<file path="src/rtl/controle_carga.sv">
// Load/execute sequencer: per round it requests one memory value, waits for it,
// then burns that many execute cycles. Optional accumulator: CONTROLE_CARGA_ACUMULA_EN.
module controle_carga #(
  parameter logic [4:0]  LOAD    = 5'd1,
  parameter logic [4:0]  NOP     = 5'd0,
  parameter int unsigned RODADAS = 3
) (
  input  logic       clock,
  input  logic       reset_n,
  input  logic       start,
  input  logic [4:0] entrada,
  output logic [4:0] tx,
  output logic [4:0] valor,
  output logic [4:0] etapa,
  output logic [4:0] rodada,
  output logic       ocupado,
  output logic       fim,
  output logic [7:0] soma
);

  typedef enum logic [2:0] {
    OCIOSO  = 3'd0,
    CARREGA = 3'd1,
    ESPERA  = 3'd2,
    EXECUTA = 3'd3,
    FIM     = 3'd4
  } estado_t;

  localparam logic [4:0] ULTIMA = 5'(RODADAS - 1);

  estado_t    estado, proximo;
  logic [4:0] tx_next;
  logic       limpa, captura, decrementa, avanca, fim_rodada;

  always_ff @(posedge clock or negedge reset_n) begin
    if (!reset_n) begin
      estado <= OCIOSO;
      tx     <= NOP;
    end else begin
      estado <= proximo;
      tx     <= tx_next;
    end
  end

  always_comb begin
    proximo    = estado;
    limpa      = 1'b0;
    captura    = 1'b0;
    decrementa = 1'b0;
    avanca     = 1'b0;
    fim_rodada = 1'b0;
    case (estado)
      OCIOSO: begin
        if (start) begin
          proximo = CARREGA;
          limpa   = 1'b1;
        end
      end
      CARREGA: proximo = ESPERA;
      ESPERA: begin
        captura = 1'b1;
        if (entrada != 5'd0) proximo = EXECUTA;
        else                 fim_rodada = 1'b1;
      end
      EXECUTA: begin
        decrementa = 1'b1;
        if (etapa == 5'd1) fim_rodada = 1'b1;
      end
      FIM:     proximo = OCIOSO;
      default: proximo = OCIOSO;
    endcase
    // A zero-length round leaves straight from ESPERA through the same round-end rule
    if (fim_rodada) begin
      if (rodada == ULTIMA) begin
        proximo = FIM;
      end else begin
        proximo = CARREGA;
        avanca  = 1'b1;
      end
    end
    // tx is registered, so it is set up one edge ahead of the CARREGA cycle
    tx_next = (proximo == CARREGA) ? LOAD : NOP;
  end

  always_ff @(posedge clock or negedge reset_n) begin
    if (!reset_n) begin
      valor  <= '0;
      etapa  <= '0;
      rodada <= '0;
    end else begin
      if (limpa)       rodada <= '0;
      else if (avanca) rodada <= rodada + 5'd1;
      if (captura) begin
        valor <= entrada;
        etapa <= entrada;
      end else if (decrementa) begin
        etapa <= etapa - 5'd1;
      end
    end
  end

  assign ocupado = (estado != OCIOSO);
  assign fim     = (estado == FIM);

`ifdef CONTROLE_CARGA_ACUMULA_EN
  logic [8:0] soma_ext;
  assign soma_ext = {1'b0, soma} + {4'b0000, entrada};

  always_ff @(posedge clock or negedge reset_n) begin
    if (!reset_n)     soma <= '0;
    else if (limpa)   soma <= '0;
    else if (captura) soma <= soma_ext[8] ? '1 : soma_ext[7:0];
  end
`else
  assign soma = '0;
`endif

endmodule

</file>
<file path="config.mk">
export PLATFORM = asap7
export DESIGN_NAME = controle_carga
export DESIGN_NICKNAME = d
export VERILOG_FILES = /design/src/rtl/controle_carga.sv
export SDC_FILE = /design/constraint.sdc
export NUM_CORES = 1
export LEC_CHECK = 0
export BUFFER_PORTS_ARGS = -buffer_cell BUFx2_ASAP7_75t_R
export CORE_MARGIN = 1
export CORE_UTILIZATION = 56
export CORNER = TC
export CTS_CLUSTER_DIAMETER = 8
export DETAILED_ROUTE_END_ITERATION = 6
export PLACE_DENSITY = 0.86
export RECOVER_POWER = 50
export SLEW_MARGIN = 5
export SYNTH_ARGS = -nofsm -noshare
export SYNTH_HDL_FRONTEND = slang
export SYNTH_SLANG_ARGS = --single-unit
export TNS_END_PERCENT = 30
</file>
<file path="constraint.sdc">
# times in ps, capacitances in fF
create_clock -name clock -period 425 [get_ports clock]
set_input_delay 21.25 -clock clock [delete_from_list [all_inputs] [get_ports clock]]
set_output_delay 21.25 -clock clock [all_outputs]
set_load 2 [all_outputs]
</file>
==> results.cfg <==
[detailed_routing]
drt_pass1_iterations = 2
drt_iter0_markers = 41
dr_wl_m4_um = 36
wl_m3_um = 148
vias = 1229
ant_nets = 0
viasPerCell = 5.97
dr.max_layer_used = M5
route.detailed.drc = 0
wl_m2_um = 102
wire_per_inst_um = 1.52
drt-total-wl_um = 314

[layout]
stdcell_area_sq_um = 19.9
antenna_cells = 0
multi_input_area_sq_um = 6.91
syn_to_final_growth_pct = 22.3
fillCellCount = 146
regArea_sq_um = 7.20
drive_above_1_share = 0.315
nets = 177

[sta]
post-route-period-util = 0.586
fmax_ghz = 4.01
tightest_slew_ps = 79.4
maxSlewHeadroom = 0.752
setup_viol = 0
rsz0062_at_grt = no
slew_viol_final = 0
fin_crit_ps = 249
hold_viol_final = 0
fin_worst_skew_ps = 3.69
fin_tns_setup_ps = 0

[cts]
numCtsBuffers = 3
cts_tree = built
clk_pin_slew_ps = 31
cts_resized = 0
cts.sinks = 19
clkLatencyLatePin_ps = 45
h-tree-depth = 1
post-cts-setup-buffers = 0
cts_buffer_depth = 2
cts_root_buffer = BUFx2
hold_buffers = 3

[yosys]
async_reset_ff_frac = 1.00
syn_area_per_cell_sq_um = 0.134
ys_ff_latch = 19
ys_seq_area_frac = 0.443
synth_top_area_cell = DFFASRHQNx1
yosysTopAreaCellShare = 0.443
synthCells = 121
synthTopCellsByCount = DFFASRHQNx1, INVx1, BUFx2, AO21x1, AND3x1
synth-warning-count = 1
synth_cell_types = 30
synthFlopType = DFFASRHQNx1
syn-cell-area_sq_um = 16.3
synth_area_leaders = DFFASRHQNx1, AO21x1, BUFx2
synth.most_common_cell = DFFASRHQNx1

[setup_path]
cp_max_fo = 18
setup.worst_path.start_class = register
worstPathRequired_ps = 454
cp.arrival_ps = 278
crit_type = register to register
crit_path_end_kind = register

[global_routing]
grt_pass1_vias = 1173
grt_pass1_wl_um = 506
grt.total_usage = 0.0741
grt_max_degree = 20
overflow = 0

[floorplan]
chipHeight_um = 7.39
core_region_area_sq_um = 27.4
die_w_um = 7.39
row_count = 19
pin_count = 38
initial_core_util = 0.593
dieArea_sq_um = 54.6

[placed_design]
place_area_sq_um = 19.4
place_congestion = 0.547
dp_hpwl_um = 250
port_buffers = 25

[power]
power_density_mw_per_mm2 = 14600
power.static_leakage_uw = 0.0131
p_int_uw = 169
power.clock.fraction = 0.087
netSwitchingPower_uw = 122
p_seq_frac = 0.351
swShare = 0.420
p_comb_frac = 0.562
peakVddDrop_uv = 7920

[hold_path]
min_path_type = input pin to register

[run]
drv_cap = 0

[status]
status = finished clean
cell type report:
cell class / count / share of cell area
well taps: 38 / 0.0557
flip-flops and latches: 19 / 0.362
tie cells: 31 / 0.0681
repair buffers: 29 / 0.107
clock buffers: 4 / 0.0147
multi-input cells: 66 / 0.347
inverters: 19 / 0.0454
metrics by stage:
| step | setup slack (ps) | cells | util | hold WS, ps | total power [uW] |
|---|---|---|---|---|---|
| floorplan | 192 | 150 | - | 0.0873 | 235 |
| global placement | 189 | 199 | 0.707 | 34.7 | 264 |
| detailed placement | 184 | 199 | 0.707 | 35.4 | 267 |
| CTS | 178 | 206 | 0.726 | 7.03 | 292 |
| global route | 167 | 206 | 0.726 | 7.34 | 302 |
| finish | 176 | 206 | 0.726 | 7.20 | 291 |
critical path, cell delays in order, from the launching register on:
cell	delay (ps)
DFFASRHQNx1	61
BUFx3	37
INVx2	20
NOR3x1	19
AO21x2	37
NAND2x1	24
OA211x2	33
path summary, 6_finish.rpt:
check / from / endpoint / slack [ps] / cells after the start
max: estado[0] / rodada[3] / 176 / 6
min: entrada[4] / valor[4] / 7 / 3
max reg2reg: estado[0] / rodada[3] / 176 / 6
min reg2reg: valor[3] / valor[3] / 68 / 2
max in group asynchronous: reset_n / etapa[4] / 391 / 3
min in group asynchronous: reset_n / estado[2] / 11 / 3
cell families (layout without fill, tap and decap cells):
logic type,count (synthesis),after routing,synth area share
AO/OA/AOI/OAI,34,34,0.232
buffers and inverters,34,52,0.127
flip-flops,19,19,0.443
other,2,31,0.00538
AND/OR/NAND/NOR,32,32,0.193
power groups by stage:
stage               Sequential, uW  Clock, uW  Combinational [uW]
floorplan                      101          0                 134
detailed placement             104          0                 163
global route                   104       26.7                 171
global placement               103          0                 161
finish                         102       25.2                 164
CTS                            102       25.4                 164
cells in the final DEF (no fill, tap or decap), drive strengths merged, types with 4 or more instances in the layout:
master | netlist | layout
OR4 | 4 | 4
AO21 | 13 | 13
NAND2 | 6 | 6
BUF | 15 | 33
INV | 19 | 19
DFFASRHQN | 19 | 19
TIELO | 1 | 12
AOI21 | 4 | 4
OA21 | 4 | 4
TIEHI | 1 | 19
AND2 | 4 | 4
AND3 | 10 | 10
registers in the layout, indices dropped and copies added (netlist names):
signal	count
estado	3
etapa	5
rodada	5
tx	1
valor	5
metal layers:
layer | global-route usage | vias to the layer above
M5 | 0.0383 | 0
M1 | - | 464
M6 | 0 | 0
M3 | 0.144 | 101
M7 | 0 | -
M2 | 0.155 | 634
M4 | 0.0279 | 30
Note: power is estimated with default switching activity, not from simulation.
